This design was run with a modified .lib file in place of the original IHP SG13G2 PDK's. Gate delays, capacitances and power were changed (see the excerpt below), so these are not the results of the original IHP SG13G2. The PDK's .lef, .gds and wire RC files are unchanged.

===== src/rtl/exp_pkg.sv =====
// Shared types, defaults and constant helpers for the Taylor-series exponential engine.
package exp_pkg;

    typedef enum logic [1:0] {
        IDLE  = 2'd0,
        CALC  = 2'd1,
        WRITE = 2'd2,
        DONE  = 2'd3
    } state_e;

    localparam int unsigned DW_DEF    = 16;
    localparam int unsigned UW_DEF    = 2;
    localparam int unsigned TERMS_DEF = 8;
    localparam int unsigned KW        = 5;   // holds k up to 16
    localparam logic [31:0] ONE       = 32'd1 << DW_DEF;

    function automatic int unsigned recip(input int unsigned k, input int unsigned dw);
        return (k == 0) ? 0 : ((32'd1 << dw) / k);
    endfunction

endpackage


===== src/rtl/exp_recip_rom.sv =====
// Combinational k -> floor(2^DW/k) table for the Taylor term divisor; k < 2 returns 0.
module exp_recip_rom
    import exp_pkg::*;
#(
    parameter int unsigned DW    = DW_DEF,
    parameter int unsigned TERMS = TERMS_DEF
) (
    input  logic [KW-1:0] k_i,
    output logic [DW-1:0] r_o
);

    always_comb begin
        r_o = '0;
        for (int unsigned i = 2; i < TERMS; i++) begin
            if (k_i == KW'(i)) r_o = DW'(recip(i, DW));
        end
    end

endmodule


===== src/rtl/exp_engine_wrapper.sv =====
// Fixed-point e^x / e^-x engine: one Taylor term per clock, tagged result written
// to a flow-controlled FIFO port.
//
//   state | meaning
//   IDLE  | waiting for w_start; operands latched on accept
//   CALC  | accumulate term k, k = 1 .. TERMS-1
//   WRITE | wr_req held with stable wr_data until !wr_full
//   DONE  | one-cycle w_done pulse
module exp_engine_wrapper
    import exp_pkg::*;
#(
    parameter int unsigned DW    = DW_DEF,
    parameter int unsigned UW    = UW_DEF,
    parameter int unsigned TERMS = TERMS_DEF
) (
    input  logic              clk,
    input  logic              rst,
    input  logic              w_start,
    input  logic              mode,
    input  logic [UW-1:0]     Ui,
    input  logic [DW-1:0]     x,
    input  logic              wr_full,
    output logic              busy,
    output logic              w_done,
    output logic              wr_req,
    output logic [UW+DW+1:0]  wr_data
);

    localparam int unsigned AW = DW + 2;
    localparam int unsigned PW = 2 * DW + 2;
    localparam logic [AW-1:0] ONE_L  = AW'(1) << DW;
    localparam logic [KW-1:0] K_LAST = KW'(TERMS - 1);

    state_e              state_q, state_d;
    logic [AW-1:0]       acc_q, acc_d;
    logic [AW-1:0]       term_q, term_d;
    logic [KW-1:0]       k_q, k_d;
    logic [DW-1:0]       x_q, x_d;
    logic [UW-1:0]       tag_q, tag_d;
    logic                mode_q, mode_d;
    logic [UW+DW+1:0]    data_q, data_d;

    logic [DW-1:0]       r_k;
    logic [AW-1:0]       scaled, t_mul, t, acc_next;
    logic [AW:0]         sum;

    exp_recip_rom #(.DW(DW), .TERMS(TERMS)) u_rom (
        .k_i (k_q),
        .r_o (r_k)
    );

    // Each product is truncated back to 2.DW before the next multiply.
    assign scaled = AW'((PW'(term_q) * PW'(x_q)) >> DW);
    assign t_mul  = AW'((PW'(scaled) * PW'(r_k)) >> DW);
    assign t      = (k_q == KW'(1)) ? AW'(x_q) : t_mul;

    always_comb begin
        if (mode_q && k_q[0]) begin
            sum      = {1'b0, acc_q} - {1'b0, t};
            acc_next = sum[AW] ? '0 : sum[AW-1:0];
        end else begin
            sum      = {1'b0, acc_q} + {1'b0, t};
            acc_next = sum[AW] ? '1 : sum[AW-1:0];
        end
    end

    always_comb begin
        state_d = state_q;
        acc_d   = acc_q;
        term_d  = term_q;
        k_d     = k_q;
        x_d     = x_q;
        tag_d   = tag_q;
        mode_d  = mode_q;
        data_d  = data_q;
        busy    = 1'b1;
        w_done  = 1'b0;
        wr_req  = 1'b0;
        case (state_q)
            IDLE: begin
                busy = 1'b0;
                if (w_start) begin
                    x_d     = x;
                    tag_d   = Ui;
                    mode_d  = mode;
                    acc_d   = ONE_L;
                    term_d  = ONE_L;
                    k_d     = KW'(1);
                    state_d = CALC;
                end
            end
            CALC: begin
                term_d = t;
                acc_d  = acc_next;
                k_d    = k_q + KW'(1);
                if (k_q == K_LAST) begin
                    data_d  = {tag_q, acc_next};
                    state_d = WRITE;
                end
            end
            WRITE: begin
                wr_req = 1'b1;
                if (!wr_full) state_d = DONE;
            end
            DONE: begin
                w_done  = 1'b1;
                state_d = IDLE;
            end
            default: state_d = IDLE;
        endcase
    end

    always_ff @(posedge clk or negedge rst) begin
        if (!rst) begin
            state_q <= IDLE;
            acc_q   <= '0;
            term_q  <= '0;
            k_q     <= '0;
            x_q     <= '0;
            tag_q   <= '0;
            mode_q  <= 1'b0;
            data_q  <= '0;
        end else begin
            state_q <= state_d;
            acc_q   <= acc_d;
            term_q  <= term_d;
            k_q     <= k_d;
            x_q     <= x_d;
            tag_q   <= tag_d;
            mode_q  <= mode_d;
            data_q  <= data_d;
        end
    end

    assign wr_data = data_q;

endmodule


===== config.mk =====
export PLATFORM = ihp-sg13g2
export DESIGN_NAME = exp_engine_wrapper
export DESIGN_NICKNAME = d
export VERILOG_FILES = /design/src/rtl/exp_pkg.sv /design/src/rtl/exp_recip_rom.sv /design/src/rtl/exp_engine_wrapper.sv
export SDC_FILE = /design/constraint.sdc
export NUM_CORES = 1
export LEC_CHECK = 0
export BUFFER_PORTS_ARGS = -buffer_cell sg13g2_buf_2
export CAP_MARGIN = 20
export CORE_MARGIN = 17
export CORE_UTILIZATION = 45
export DETAILED_ROUTE_END_ITERATION = 8
export GPL_ROUTABILITY_DRIVEN = 0
export GPL_TIMING_DRIVEN = 0
export LIB_FILES = /design/modified/sg13g2_stdcell_typ_1p20V_25C.lib
export MAX_ROUTING_LAYER = Metal4
export PLACE_DENSITY = 0.61
export SLEW_MARGIN = 0
export SYNTH_ARGS = -nofsm -noshare
export SYNTH_HDL_FRONTEND = slang
export SYNTH_HIERARCHICAL = 1
export SYNTH_SLANG_ARGS = --single-unit

===== constraint.sdc =====
create_clock -name clk -period 12.3 [get_ports clk]
set_input_delay 0 -clock clk [delete_from_list [all_inputs] [get_ports clk]]
set_output_delay 0 -clock clk [all_outputs]
set_load 0.05 [all_outputs]

===== ihp-sg13g2_excerpts/config.mk =====
# Some lines of ihp-sg13g2/config.mk
# A value set with ?= is a default, which the design's own settings replace.
export DONT_USE_CELLS += \
sg13g2_lgcp_1 \
sg13g2_sighold \
sg13g2_slgcp_1 \
sg13g2_dfrbp_2
export IO_PLACER_V ?= Metal2
export IO_PLACER_H ?= Metal3
export MIN_ROUTING_LAYER    ?= Metal2
export MAX_ROUTING_LAYER    ?= Metal5

===== ihp-sg13g2_excerpts/tech.lef =====
# Some lines of ihp-sg13g2/lef/sg13g2_tech.lef
LAYER Metal2
  TYPE ROUTING ;
  DIRECTION VERTICAL ;
  PITCH 0.48 ;
  WIDTH 0.20 ;
END Metal2
LAYER Metal3
  TYPE ROUTING ;
  DIRECTION HORIZONTAL ;
  PITCH 0.42 ;
  WIDTH 0.20 ;
END Metal3
LAYER Metal4
  TYPE ROUTING ;
  DIRECTION VERTICAL ;
  PITCH 0.48 ;
  WIDTH 0.20 ;
END Metal4
LAYER Metal5
  TYPE ROUTING ;
  DIRECTION HORIZONTAL ;
  PITCH 0.42 ;
  WIDTH 0.20 ;
END Metal5
# Some lines of ihp-sg13g2/lef/sg13g2_stdcell.lef
SITE CoreSite
  CLASS CORE ;
  SIZE 0.48 BY 3.78 ;
END CoreSite

===== ihp-sg13g2_excerpts/setRC.tcl =====
# Some lines of ihp-sg13g2/setRC.tcl
# kohm/um and pF/um, for estimates until the routed wires are extracted.
set_layer_rc -layer Metal2 -resistance 2.53519E-03 -capacitance 1.69121E-04
set_layer_rc -layer Metal3 -resistance 1.54329E-03 -capacitance 1.82832E-04
set_layer_rc -layer Metal4 -resistance 6.31424E-04 -capacitance 1.66454E-04
set_layer_rc -layer Metal5 -resistance 6.84051E-04 -capacitance 8.57431E-05
set_wire_rc -signal -resistance 2.07259E-03 -capacitance 1.73072E-04
set_wire_rc -clock -resistance 2.48603E-03 -capacitance 1.44812E-04

===== ihp-sg13g2_excerpts/modified/cells.lib =====
/* modified .lib (not the original values) */
/* An excerpt, not the whole library; the values are the modified ones that the flow read. Cells:
   for some kinds of gate, the type with the most total area after synthesis. Some cells of the
   worst setup path after synthesis are included. Some of that path's arcs have their delay table,
   with only the index points near the path's slews and loads. Where several tables fit an arc's
   edges, the slowest sets its delay; tables that set no delay on this path are left out. The other
   tables are samples, cut to their first index points. Other cells, attributes and tables are
   omitted. */
/* /design/modified/sg13g2_stdcell_typ_1p20V_25C.lib (modified) */
library (sg13g2_stdcell_typ_1p20V_25C) {
  delay_model : table_lookup;
  capacitive_load_unit (1,pf);
  leakage_power_unit : "1pW";
  time_unit : "1ns";
  voltage_unit : "1V";
  input_threshold_pct_fall : 50;
  input_threshold_pct_rise : 50;
  nom_voltage : 1.2;
  output_threshold_pct_fall : 50;
  output_threshold_pct_rise : 50;
  slew_lower_threshold_pct_fall : 20;
  slew_lower_threshold_pct_rise : 20;
  slew_upper_threshold_pct_fall : 80;
  slew_upper_threshold_pct_rise : 80;
  power_lut_template (POWER_7x7ds1) {
    variable_1 : input_transition_time;
    variable_2 : total_output_net_capacitance;
  }
  lu_table_template (TIMING_DELAY_7x7ds1) {
    variable_1 : input_net_transition;
    variable_2 : total_output_net_capacitance;
  }
  cell (sg13g2_a21oi_1) {
    area : 9.072;
    cell_leakage_power : 93.8711;
    pin (Y) {
      direction : "output";
      function : "!((A1*A2)+B1)";
    }
    pin (A1) {
      direction : "input";
      capacitance : 0.002381;
      rise_capacitance : 0.00235888;
      fall_capacitance : 0.00240312;
    }
    pin (A2) {
      direction : "input";
      capacitance : 0.0024091;
      rise_capacitance : 0.0024457;
      fall_capacitance : 0.0023725;
    }
    pin (B1) {
      direction : "input";
      capacitance : 0.00227385;
      rise_capacitance : 0.00232955;
      fall_capacitance : 0.00221815;
    }
  }
  cell (sg13g2_a22oi_1) {
    area : 10.8486;
    pin (Y) {
      direction : "output";
      function : "!((A1*A2)+(B1*B2))";
      timing () {
        related_pin : "A2";
        timing_sense : negative_unate;
        timing_type : combinational;
        when : "(A1 * B1)";
        cell_fall (TIMING_DELAY_7x7ds1) {
          index_1 ("0.0186, 0.0966, 0.174");
          index_2 ("0.001, 0.0234");
          values ( \
            "0.0459632, 0.136184", \
            "0.0746425, 0.17165", \
            "0.0941537, 0.202677" \
          );
        }
      }
    }
    pin (A1) {
      direction : "input";
      capacitance : 0.00245185;
      rise_capacitance : 0.00243365;
      fall_capacitance : 0.00247005;
    }
    pin (A2) {
      direction : "input";
      capacitance : 0.0024456;
      rise_capacitance : 0.00248618;
      fall_capacitance : 0.00240502;
    }
    pin (B1) {
      direction : "input";
      capacitance : 0.00239992;
      rise_capacitance : 0.00250829;
      fall_capacitance : 0.00229155;
    }
    pin (B2) {
      direction : "input";
      capacitance : 0.00238216;
      rise_capacitance : 0.00243224;
      fall_capacitance : 0.00233208;
    }
  }
  cell (sg13g2_and2_1) {
    area : 9.072;
    cell_leakage_power : 161.004;
    pin (X) {
      direction : "output";
      function : "(A*B)";
      timing () {
        related_pin : "A";
        timing_sense : positive_unate;
        timing_type : combinational;
        cell_rise (TIMING_DELAY_7x7ds1) {
          index_1 ("0.0186, 0.0966");
          index_2 ("0.001, 0.0234, 0.039");
          values ( \
            "0.0888387, 0.18101, 0.239572", \
            "0.131973, 0.225448, 0.283908" \
          );
        }
      }
    }
    pin (A) {
      direction : "input";
      capacitance : 0.0021866;
      rise_capacitance : 0.00218816;
      fall_capacitance : 0.00218504;
    }
    pin (B) {
      direction : "input";
      capacitance : 0.00218106;
      rise_capacitance : 0.00222697;
      fall_capacitance : 0.00213516;
    }
  }
  cell (sg13g2_buf_8) {
    area : 23.5872;
    cell_leakage_power : 561.079;
    pin (X) {
      direction : "output";
      function : "A";
      timing () {
        related_pin : "A";
        timing_sense : positive_unate;
        timing_type : combinational;
        cell_rise (TIMING_DELAY_7x7ds1) {
          index_1 ("0.0966, 0.174, 0.3294");
          index_2 ("0.001, 0.1872");
          values ( \
            "0.130213, 0.233096", \
            "0.164404, 0.270016", \
            "0.213843, 0.325659" \
          );
        }
      }
    }
    pin (A) {
      direction : "input";
      capacitance : 0.00676697;
      rise_capacitance : 0.00687999;
      fall_capacitance : 0.00665395;
    }
  }
  cell (sg13g2_dfrbpq_1) {
    area : 48.9888;
    cell_leakage_power : 500.306;
    pin (Q) {
      direction : "output";
      function : "IQ";
      timing () {
        related_pin : "CLK";
        timing_sense : non_unate;
        timing_type : rising_edge;
        cell_fall (TIMING_DELAY_7x7ds1) {
          index_1 ("0.0186, 0.0966, 0.174");
          index_2 ("0.001, 0.0234");
          values ( \
            "0.185142, 0.250942", \
            "0.230273, 0.296224", \
            "0.260612, 0.326528" \
          );
        }
      }
    }
    pin (CLK) {
      direction : "input";
      capacitance : 0.0025758;
      rise_capacitance : 0.0027615;
      fall_capacitance : 0.00235916;
    }
    pin (D) {
      direction : "input";
      capacitance : 0.00132025;
      rise_capacitance : 0.00131086;
      fall_capacitance : 0.00132964;
    }
    pin (RESET_B) {
      direction : "input";
      capacitance : 0.00473059;
      rise_capacitance : 0.00473983;
      fall_capacitance : 0.00472289;
    }
    ff (IQ,IQN) {
      clear : "RESET_B'";
      clocked_on : "CLK";
      next_state : "D";
    }
  }
  cell (sg13g2_inv_1) {
    area : 5.4432;
    cell_leakage_power : 61.7431;
    pin (Y) {
      direction : "output";
      function : "!(A)";
      timing () {
        related_pin : "A";
        timing_sense : negative_unate;
        timing_type : combinational;
        cell_rise (TIMING_DELAY_7x7ds1) {
          index_1 ("0.0186, 0.0966");
          index_2 ("0.001, 0.0234, 0.039");
          values ( \
            "0.0234438, 0.0967825, 0.146076", \
            "0.0454101, 0.145212, 0.19647" \
          );
        }
      }
    }
    pin (A) {
      direction : "input";
      capacitance : 0.00220794;
      rise_capacitance : 0.00224778;
      fall_capacitance : 0.0021681;
    }
  }
  cell (sg13g2_mux2_1) {
    area : 18.144;
    cell_leakage_power : 192.144;
    pin (X) {
      direction : "output";
      function : "(!S*A0)+(S*A1)";
      timing () {
        related_pin : "A0";
        timing_sense : positive_unate;
        timing_type : combinational;
        cell_rise (TIMING_DELAY_7x7ds1) {
          index_1 ("0.0186, 0.0966, 0.174");
          index_2 ("0.001, 0.0234, 0.039");
          values ( \
            "0.115866, 0.219437, 0.284538", \
            "0.16795, 0.272008, 0.337251", \
            "0.203392, 0.308761, 0.374213" \
          );
        }
      }
    }
    pin (A0) {
      direction : "input";
      capacitance : 0.00314202;
      rise_capacitance : 0.00319;
      fall_capacitance : 0.00309403;
    }
    pin (A1) {
      direction : "input";
      capacitance : 0.00325961;
      rise_capacitance : 0.0033074;
      fall_capacitance : 0.00321182;
    }
    pin (S) {
      direction : "input";
      capacitance : 0.00570685;
      rise_capacitance : 0.00575915;
      fall_capacitance : 0.00565455;
    }
  }
  cell (sg13g2_nand2_1) {
    area : 7.2576;
    cell_leakage_power : 56.8719;
    pin (Y) {
      direction : "output";
      function : "!(A*B)";
      internal_power () {
        related_pin : "B";
        rise_power (POWER_7x7ds1) {
          index_1 ("0.0186, 0.0966, 0.174");
          index_2 ("0.001, 0.0234");
          values ( \
            "0.00122762, 0.00132047", \
            "0.00113161, 0.0012348", \
            "0.00120483, 0.00119599" \
          );
        }
      }
    }
    pin (A) {
      direction : "input";
      capacitance : 0.00297251;
      rise_capacitance : 0.00301547;
      fall_capacitance : 0.00292955;
    }
    pin (B) {
      direction : "input";
      capacitance : 0.00306746;
      rise_capacitance : 0.00318891;
      fall_capacitance : 0.00294601;
    }
  }
  cell (sg13g2_nand2b_2) {
    area : 14.5152;
    pin (Y) {
      direction : "output";
      function : "!(!A_N*B)";
      timing () {
        related_pin : "A_N";
        timing_sense : positive_unate;
        timing_type : combinational;
        cell_fall (TIMING_DELAY_7x7ds1) {
          index_1 ("0.0186, 0.0966");
          index_2 ("0.001, 0.0468");
          values ( \
            "0.0985299, 0.220233", \
            "0.143193, 0.265158" \
          );
        }
      }
    }
    pin (A_N) {
      direction : "input";
      capacitance : 0.00226567;
      rise_capacitance : 0.00229905;
      fall_capacitance : 0.0022323;
    }
    pin (B) {
      direction : "input";
      capacitance : 0.00578413;
      rise_capacitance : 0.00587963;
      fall_capacitance : 0.00568863;
    }
  }
  cell (sg13g2_nor2_1) {
    area : 7.2576;
    cell_leakage_power : 85.4112;
    pin (Y) {
      direction : "output";
      function : "!(A+B)";
      timing () {
        related_pin : "A";
        timing_sense : negative_unate;
        timing_type : combinational;
        cell_rise (TIMING_DELAY_7x7ds1) {
          index_1 ("0.0186, 0.0966, 0.174");
          index_2 ("0.001, 0.0234, 0.039");
          values ( \
            "0.0432063, 0.178105, 0.270577", \
            "0.0675789, 0.210161, 0.302945", \
            "0.080822, 0.238132, 0.332099" \
          );
        }
      }
    }
    pin (A) {
      direction : "input";
      capacitance : 0.00340556;
      rise_capacitance : 0.00337364;
      fall_capacitance : 0.00343748;
    }
    pin (B) {
      direction : "input";
      capacitance : 0.00326935;
      rise_capacitance : 0.0033519;
      fall_capacitance : 0.00318678;
    }
  }
  cell (sg13g2_o21ai_1) {
    area : 9.072;
    cell_leakage_power : 83.5824;
    pin (Y) {
      direction : "output";
      function : "!((A1+A2)*B1)";
      timing () {
        related_pin : "A2";
        timing_sense : negative_unate;
        timing_type : combinational;
        cell_rise (TIMING_DELAY_7x7ds1) {
          index_1 ("0.0186, 0.0966");
          index_2 ("0.001, 0.0234, 0.039");
          values ( \
            "0.0543899, 0.201219, 0.301074", \
            "0.0817446, 0.234353, 0.334536" \
          );
        }
      }
      internal_power () {
        related_pin : "B1";
        rise_power (POWER_7x7ds1) {
          index_1 ("0.0186, 0.0966");
          index_2 ("0.001, 0.0234, 0.039");
          values ( \
            "0.00113925, 0.00148473, 0.0014796", \
            "0.00103608, 0.00132595, 0.00135217" \
          );
        }
      }
    }
    pin (A1) {
      direction : "input";
      capacitance : 0.00377614;
      rise_capacitance : 0.00387988;
      fall_capacitance : 0.00367239;
    }
    pin (A2) {
      direction : "input";
      capacitance : 0.00374147;
      rise_capacitance : 0.00395084;
      fall_capacitance : 0.0035321;
    }
    pin (B1) {
      direction : "input";
      capacitance : 0.00359479;
      rise_capacitance : 0.00369557;
      fall_capacitance : 0.003494;
    }
  }
  cell (sg13g2_or2_1) {
    area : 9.072;
    cell_leakage_power : 153.959;
    pin (X) {
      direction : "output";
      function : "(A+B)";
      timing () {
        related_pin : "B";
        timing_sense : positive_unate;
        timing_type : combinational;
        cell_fall (TIMING_DELAY_7x7ds1) {
          index_1 ("0.0186, 0.0966");
          index_2 ("0.001, 0.0234");
          values ( \
            "0.0774147, 0.135716", \
            "0.106179, 0.165259" \
          );
        }
      }
    }
    pin (A) {
      direction : "input";
      capacitance : 0.00204906;
      rise_capacitance : 0.00204122;
      fall_capacitance : 0.0020569;
    }
    pin (B) {
      direction : "input";
      capacitance : 0.00190661;
      rise_capacitance : 0.00194964;
      fall_capacitance : 0.00186357;
    }
  }
  cell (sg13g2_xnor2_1) {
    area : 14.5152;
    cell_leakage_power : 233.72;
    pin (Y) {
      direction : "output";
      function : "!(A^B)";
      timing () {
        related_pin : "B";
        timing_sense : positive_unate;
        timing_type : combinational;
        when : "A";
        cell_rise (TIMING_DELAY_7x7ds1) {
          index_1 ("0.0186, 0.0966, 0.174");
          index_2 ("0.001, 0.0234");
          values ( \
            "0.0667105, 0.132198", \
            "0.0983244, 0.165289", \
            "0.119245, 0.187086" \
          );
        }
      }
      internal_power () {
        related_pin : "B";
        rise_power (POWER_7x7ds1) {
          index_1 ("0.0186, 0.0966, 0.174");
          index_2 ("0.001, 0.0234");
          values ( \
            "0.00930695, 0.00926827", \
            "0.00891244, 0.00909689", \
            "0.00891897, 0.0091132" \
          );
        }
      }
    }
    pin (A) {
      direction : "input";
      capacitance : 0.00432878;
      rise_capacitance : 0.00435433;
      fall_capacitance : 0.00430322;
    }
    pin (B) {
      direction : "input";
      capacitance : 0.003918;
      rise_capacitance : 0.0039344;
      fall_capacitance : 0.0039016;
    }
  }
}

(results with the modified .lib)
# Yosys cells after proc, flatten, opt, wreduce, memory -nomap -nowiden

Index checks and enable logic that the tools add are counted.

$mul: 2
Reductions and logical operators: 7
Eq/ne operators: 13
Shift operators: 0
Divide/modulo/power cells: 0
$lt $le $gt $ge: 0
Add/sub/neg operators: 3
Bitwise logic cells: 0
Muxes and demuxes: 22

Operator list:

| cell                                           | number |
|---|---|
| two-way mux 16 bit                             | 6 |
| two-way mux 18 bit                             | 5 |
| case mux 18 bit (2 select lines)               | 2 |
| multiplier 18 x 16 -> 34 bit                   | 2 |
| == test 5 x 3 -> 1 bit (second input constant) | 4 |
| adder 18 x 18 -> 19 bit                        | 1 |
| subtractor 18 x 18 -> 19 bit                   | 1 |
| == test 5 x 2 -> 1 bit (second input constant) | 2 |
| case mux 5 bit (2 select lines)                | 1 |
| case mux 2 bit (4 select lines)                | 1 |
| two-way mux 2 bit                              | 3 |
| != test 2 bit (second input constant)          | 3 |
| AND reduction 2 bit                            | 3 |
| adder 5 x 1 -> 5 bit (second input constant)   | 1 |
| == test 5 x 1 -> 1 bit (second input constant) | 1 |
| two-way mux 5 bit                              | 1 |
| == test 2 bit (second input constant)          | 2 |
| two-way mux 1 bit                              | 3 |
| AND reduction 3 bit                            | 1 |
| == test 2 x 1 -> 1 bit (second input constant) | 1 |
| logical NOT 2 bit                              | 1 |
| nonzero test 2 bit                             | 1 |
| logical AND 1 bit                              | 1 |

Memory bits (read-only): 0
Register bits: 82
Latch bits: 0
Bits in writable memories: 0
Output and inout port bits: 23
Memories: 0

# Logic depth before layout (Yosys ltp)

Depth after elaboration: 13
Gate-level depth with buffers: 83
Gate-level depth less buffers: 56

# Modules after synthesis

The synthesis kept the hierarchy.

By module, submodules not included:

| module             | area each (µm²) | cells each | instances | seq. area each (µm²) |
|---|---|---|---|---|
| exp_engine_wrapper | 63319.0         | 5774       | 1         | 4017.1 |
| exp_recip_rom      | 292.1           | 29         | 1         | 0.0 |

# Least setup slack after synthesis

OpenSTA, ideal clock, no wires.

Kind: reg2reg
Start: reg term_q[4]
End: reg data_q[2] (netlist: wr_data[2])
Path buffers: 24
Arrival time: 9106 ps
Setup time: 151 ps
Cell stages (with the launch flop): 80
Clock period less this slack: 9257 ps
Slack: 3043 ps
Data required time: 12149 ps
Cells stage by stage: dfrbpq_1 -> buf_8 -> buf_16 -> buf_16 -> nand2_2 -> xnor2_1 -> xnor2_1 -> buf_4 -> xnor2_1 -> xnor2_1 -> buf_8 -> nand3_1 -> mux2_2 -> and4_1 -> nor4_2 -> mux2_1 -> o21ai_1 -> a221oi_1 -> [44 not listed] -> buf_2 -> a21o_1 -> buf_4 -> a22oi_1 -> o21ai_1 -> buf_8 -> nand2b_2 -> nand2_1 -> a221oi_1 -> buf_4 -> o21ai_1 -> a22oi_1 -> buf_8 -> or2_1 -> buf_8 -> nand2_1 -> a22oi_1 -> o21ai_1

Cells in the longest elaborated chain, start to end: 6

RTL lines:

| item                                                                           | RTL line                                           | RTL |
|---|---|---|
| start, declared                                                                | exp_engine_wrapper.sv:36                           | `logic [AW-1:0] term_q, term_d;` |
| start signal, assigned                                                         | exp_engine_wrapper.sv:126                          | `term_q <= term_d;` |
| multiplier 18 x 16 -> 34 bit (*)                                               | exp_engine_wrapper.sv:53                           | `assign scaled = AW'((PW'(term_q) * PW'(x_q)) >> DW);` |
| multiplier 18 x 16 -> 34 bit (*)                                               | exp_engine_wrapper.sv:54                           | `assign t_mul = AW'((PW'(scaled) * PW'(r_k)) >> DW);` |
| two-way mux 18 bit (*)                                                         | exp_engine_wrapper.sv:55                           | `assign t = (k_q == KW'(1)) ? AW'(x_q) : t_mul;` |
| adder 18 x 18 -> 19 bit / subtractor 18 x 18 -> 19 bit (equally long branches) | exp_engine_wrapper.sv:62, exp_engine_wrapper.sv:59 |  |
| two-way mux 18 bit (on tied branches)                                          | exp_engine_wrapper.sv:63, exp_engine_wrapper.sv:60 |  |
| two-way mux 18 bit (*)                                                         | exp_engine_wrapper.sv:58                           | `if (mode_q && k_q[0]) begin` |
| end signal, assigned                                                           | exp_engine_wrapper.sv:131                          | `data_q <= data_d;` |
| end, declared                                                                  | exp_engine_wrapper.sv:41                           | `logic [UW+DW+1:0] data_q, data_d;` |

Mark *: on every way between the ends. The rest lies on a longest branch, timed or not.
A chain may end at the register's enable or synchronous reset.

# Worst setup path in the final report

Start: reg x_q[12]
End: reg data_q[3] (netlist: wr_data[3])

Cells in the longest elaborated chain, start to end: 6

RTL lines:

| item                                                                           | RTL line                                           | RTL |
|---|---|---|
| start, declared                                                                | exp_engine_wrapper.sv:38                           | `logic [DW-1:0] x_q, x_d;` |
| start signal, assigned                                                         | exp_engine_wrapper.sv:119                          | `x_q <= '0;` |
| start signal, assigned                                                         | exp_engine_wrapper.sv:128                          | `x_q <= x_d;` |
| multiplier 18 x 16 -> 34 bit                                                   | exp_engine_wrapper.sv:53                           |  |
| multiplier 18 x 16 -> 34 bit                                                   | exp_engine_wrapper.sv:54                           |  |
| two-way mux 18 bit (*)                                                         | exp_engine_wrapper.sv:55                           |  |
| adder 18 x 18 -> 19 bit / subtractor 18 x 18 -> 19 bit (equally long branches) | exp_engine_wrapper.sv:62, exp_engine_wrapper.sv:59 |  |
| two-way mux 18 bit (on tied branches)                                          | exp_engine_wrapper.sv:63, exp_engine_wrapper.sv:60 |  |
| two-way mux 18 bit (*)                                                         | exp_engine_wrapper.sv:58                           |  |

Marked as above.

# Use of the excerpt's cells after synthesis

Instances and area:

| cell                          | number | area (µm²) |
|---|---|---|
| xnor2_1                       | 734    | 10654.2 |
| nand2_1                       | 901    | 6539.1 |
| o21ai_1                       | 625    | 5670.0 |
| dfrbpq_1                      | 82     | 4017.1 |
| a21oi_1                       | 397    | 3601.6 |
| buf_8                         | 120    | 2830.5 |
| nor2_1                        | 362    | 2627.3 |
| and2_1                        | 217    | 1968.6 |
| a22oi_1                       | 144    | 1562.2 |
| mux2_1                        | 75     | 1360.8 |
| inv_1                         | 236    | 1284.6 |
| or2_1                         | 122    | 1106.8 |
| nand2b_2                      | 2      | 29.0 |
| types not in the excerpt (29) | 1786   | 20359.4 |
| all cells                     | 5803   | 63611.0 |

# Cell delays on the worst setup path before layout

OpenSTA, ideal clock, no wires.

Kind: reg2reg
Launch clock arrival: 0.0000 ns

Arc by arc:

| cell            | arc      | edge in and out | input transition (ns) | fanout | output load (pF) | cell delay (ns) |
|---|---|---|---|---|---|---|
| dfrbpq_1        | CLK -> Q | rise -> fall    | 0.0000                | 1      | 0.0066           | 0.1910 |
| buf_8           | A -> X   | fall -> fall    | 0.0368                | 2      | 0.0162           | 0.1072 |
| buf_16          | A -> X   | fall -> fall    | 0.0310                | 10     | 0.0428           | 0.1063 |
| buf_16          | A -> X   | fall -> fall    | 0.0339                | 10     | 0.0308           | 0.1052 |
| nand2_2         | B -> Y   | fall -> rise    | 0.0310                | 1      | 0.0044           | 0.0392 |
| xnor2_1         | A -> Y   | rise -> rise    | 0.0288                | 1      | 0.0039           | 0.0842 |
| xnor2_1         | B -> Y   | rise -> rise    | 0.0652                | 1      | 0.0030           | 0.0917 |
| buf_4           | A -> X   | rise -> rise    | 0.0617                | 5      | 0.0157           | 0.1474 |
| xnor2_1         | A -> Y   | rise -> rise    | 0.0483                | 4      | 0.0135           | 0.1366 |
| xnor2_1         | B -> Y   | rise -> rise    | 0.1406                | 1      | 0.0069           | 0.1279 |
| buf_8           | A -> X   | rise -> rise    | 0.1022                | 8      | 0.0238           | 0.1453 |
| nand3_1         | C -> Y   | rise -> fall    | 0.0405                | 1      | 0.0032           | 0.0911 |
| [56 not listed] | --       | --              | --                    | --     | --               | -- |
| nand2b_2        | A_N -> Y | fall -> fall    | 0.0314                | 3      | 0.0077           | 0.1237 |
| nand2_1         | A -> Y   | fall -> rise    | 0.0531                | 1      | 0.0023           | 0.0424 |
| a221oi_1        | B1 -> Y  | rise -> fall    | 0.0316                | 1      | 0.0028           | 0.0558 |
| buf_4           | A -> X   | fall -> fall    | 0.0677                | 5      | 0.0157           | 0.1339 |
| o21ai_1         | A2 -> Y  | fall -> rise    | 0.0399                | 2      | 0.0061           | 0.0958 |
| a22oi_1         | B2 -> Y  | rise -> fall    | 0.0950                | 1      | 0.0066           | 0.0828 |
| buf_8           | A -> X   | fall -> fall    | 0.0727                | 8      | 0.0292           | 0.1374 |
| or2_1           | B -> X   | fall -> fall    | 0.0392                | 1      | 0.0066           | 0.0998 |
| buf_8           | A -> X   | fall -> fall    | 0.0349                | 9      | 0.0433           | 0.1192 |
| nand2_1         | A -> Y   | fall -> rise    | 0.0447                | 1      | 0.0025           | 0.0403 |
| a22oi_1         | A2 -> Y  | rise -> fall    | 0.0355                | 1      | 0.0035           | 0.0625 |
| o21ai_1         | A2 -> Y  | fall -> rise    | 0.0513                | 1      | 0.0013           | 0.0679 |

Arrival time: 9.1061 ns
Data required time: 12.1489 ns
Slack: 3.0428 ns

(results with the modified .lib)
==> run metrics <==
Core Footprint 0.139 sq mm; Simple-Gate Fraction of Synth Area 0.308; pre-CTS setup slack -1.69 ns; Clock Skew 0.00619 ns; total die area 0.168 sq mm; antenna-violating nets left 0; R2R cell count 81; gr usage total 0.171; hold path depth 2; FF-to-FF Start x_q[12]; yosys warns 4; Post-DP HPWL 139 mm; register area share after synthesis 0.0632; # rows 98; die width 410 um; Clock transition at path regs 0.04 ns; vias in the first global route 37,421; gr ovfl total 0; synthesized cell area 0.0636 sq mm; setup ws final 0.715 ns; status finished, violations left; global-route wire length before repair 251 mm; Ports 46; Yosys cell types 42; Largest stage delay, worst path 0.34 ns; worst min path class in2reg; Num CTS Buffers 17; # Max-Cap Violations 0; # clock sinks 82; Area Growth Syn to Fin 8.20%; R2R setup slack 0.72 ns; area of placed instances 0.0658 sq mm; Nets 6,245; setup violators final 0; CTS root buf buf_16; Syn Area/Cell 11.0 sq um; I/O Buffers 44; max-fanout violation count 1; final worst path period need 11.58 ns; Net Count, Synth 5,826; DRT iter0 DRCs 2,613; f_max 0.0863 GHz; initial antenna violation count 0; CTS tree done; Ant. Diodes 0; Mapped Cells 5,803; initial core utilization 0.458; DR pass1 iterations 5; synthesis-stage register bit count 82; H-tree depth 4; Worst setup SP type register; worst slew pin tran 0.650 ns; complex-gate fraction of the synthesized area 0.218; violated checks fanout limit; # DRC 0; fin crit share 0.942; n_taps 0; filler cell count 8,864; portion of netlist area occupied by mux cells 0.0217; clk buf depth 2; critical path capture point type register; largest net degree at the start of global routing 17; xor/xnor cell area share of the yosys netlist 0.228; HP Start x[6]; largest family of logic cells by synthesized area simple AND/OR/NAND/NOR gates; final hold viol count 0; Max-slew headroom 0.741; fraction of layout instances using a drive strength above 1 0.112; CP Max Fanout 8; die height 410 um; via count 39,046; hold path endpoint x_q[6]; worst-skew pair later-pin latency 0.30 ns; R2R Path End wr_data[3]; Slowest cell on crit path mux2_1; DR WL/cell 26.5 um; Slew Viols, Final 0; Via density 6.26; design area 0.0688 sq mm; Crit. Startpoint x_q[12]; Critical Path AT 11.74 ns; critical path type reg2reg; total wire length 165 mm; CP most frequent cell buf_8; required time of the critical path 12.46 ns
## layout by cell type, fill, tap and decap left out, types with 73 or more instances in the layout
cell type / count
nand2b_1: 124
xnor2_1: 734
mux2_1: 73
and2_1: 217
a21o_1: 131
buf_1: 528
nor2_1: 361
a221oi_1: 81
nand4_1: 83
buf_4: 154
a21oi_1: 391
nor3_1: 90
nand3_1: 130
buf_2: 242
nand2_1: 891
a22oi_1: 144
nor2b_1: 87
buf_8: 154
inv_1: 235
dfrbpq_1: 82
o21ai_1: 625
or2_1: 122
xor2_1: 265
## worst max-delay path, delay by kind of cell, from the launching register on
| family | cells | cell delay, ns |
|---|---|---|
| buffers and inverters | 30 | 4.28 |
| multiplexers | 2 | 0.61 |
| AND/OR/NAND/NOR | 15 | 1.86 |
| XOR/XNOR | 9 | 1.31 |
| flip-flops | 1 | 0.22 |
| AO/OA/AOI/OAI | 25 | 3.15 |
## cell usage after synthesis
cell      instances  share of area
nor4_2           10         0.0034
or3_1            26         0.0052
nor2b_2           3        0.00060
buf_16           25          0.018
inv_2             1        0.00011
and4_1           16         0.0037
nand2_2          24         0.0041
nor3_2            4         0.0010
nor4_1           18         0.0031
buf_2           162          0.023
and2_1          217          0.031
nand2b_1        125          0.018
a221oi_1         81          0.018
a21oi_2          14         0.0032
buf_8           120          0.044
a21oi_1         397          0.057
nor3_1           92          0.013
dfrbpq_1         82          0.063
buf_4            86          0.020
mux2_1           75          0.021
and3_2            6         0.0012
and3_1           47         0.0094
xnor2_1         734           0.17
or2_1           122          0.017
o21ai_1         625          0.089
a22oi_1         144          0.025
buf_1           309          0.035
a21o_1          131          0.026
or4_1             8         0.0018
mux2_2            1        0.00031
nor2_1          362          0.041
and2_2            1        0.00017
nor2b_1          88          0.013
xor2_1          265          0.060
inv_4             2        0.00034
nand2_1         901           0.10
nand2b_2          2        0.00046
nand3_1         130          0.019
nand4_1          83          0.014
inv_1           236          0.020
nand3b_1         17         0.0034
nor2_2           11         0.0019
## layer usage
layer / part of all wire / GRT usage / wire length [um]
Metal2: 0.48 / 0.283 / 78800
Metal5: 0 / - / 0
Metal4: 0.052 / 0.00181 / 8560
Metal3: 0.47 / 0.217 / 78100
## per-stage QoR
stage	utilization	TNS, ns	std cells	hold slack (ns)
2_1_floorplan	-	0	5803	0.0857
3_3_place_gp	0.460	0	5847	0.183
3_5_place_dp	0.473	-53.18	6089	0.181
4_1_cts	0.484	0	6142	0.0000974
5_1_grt	0.495	-0.971	6234	0.00292
6_report	0.495	0	6234	0.0204
## state kept, by name, summed over array words and instances, names as in the netlist
register / count
term_q: 18
k_q: 5
state_q: 2
wr_data: 20
tag_q: 2
acc_q: 18
mode_q: 1
x_q: 16
## cell type report
type | instances | area (sq um) | share of cell area
Clock buffer | 31 | 974 | 0.0142
Multi-Input combinational cell | 4780 | 49500 | 0.719
Inverter | 239 | 1320 | 0.0191
Timing Repair Buffer | 407 | 4060 | 0.0589
Buffer | 695 | 9010 | 0.131
Sequential cell | 82 | 4020 | 0.0584
## cells by family (layout without fill, tap and decap cells)
| kind of cell | after synthesis | in the layout |
|---|---|---|
| simple gates | 2313 | 2313 |
| flops | 82 | 82 |
| xor+xnor | 999 | 999 |
| mux | 76 | 76 |
| buf+inv | 941 | 1372 |
| compound gates | 1392 | 1392 |
## what timing repair did
action,4_1_cts,5_1_grt
setup endpoints to repair,36,36
gates resized for setup,104,165
pin swaps,20,94
endpoints found under the hold margin,11,1
hold buffers,11,1
setup buffers,11,98
## how the worst max path moves through the flow
stage / end / slack [ns] / cells past startpoint
after global placement: wr_data[2] / 0.76 / 72
after detailed placement: wr_data[2] / -1.69 / 80
after global routing: wr_data[6] / -0.08 / 81
after floorplan: wr_data[2] / 3.04 / 79
after CTS: wr_data[2] / 0.006 / 84
final: wr_data[3] / 0.72 / 81
Power is not shown: default switching activity piles up to over one toggle a cycle in this logic, so the estimate is an artifact.
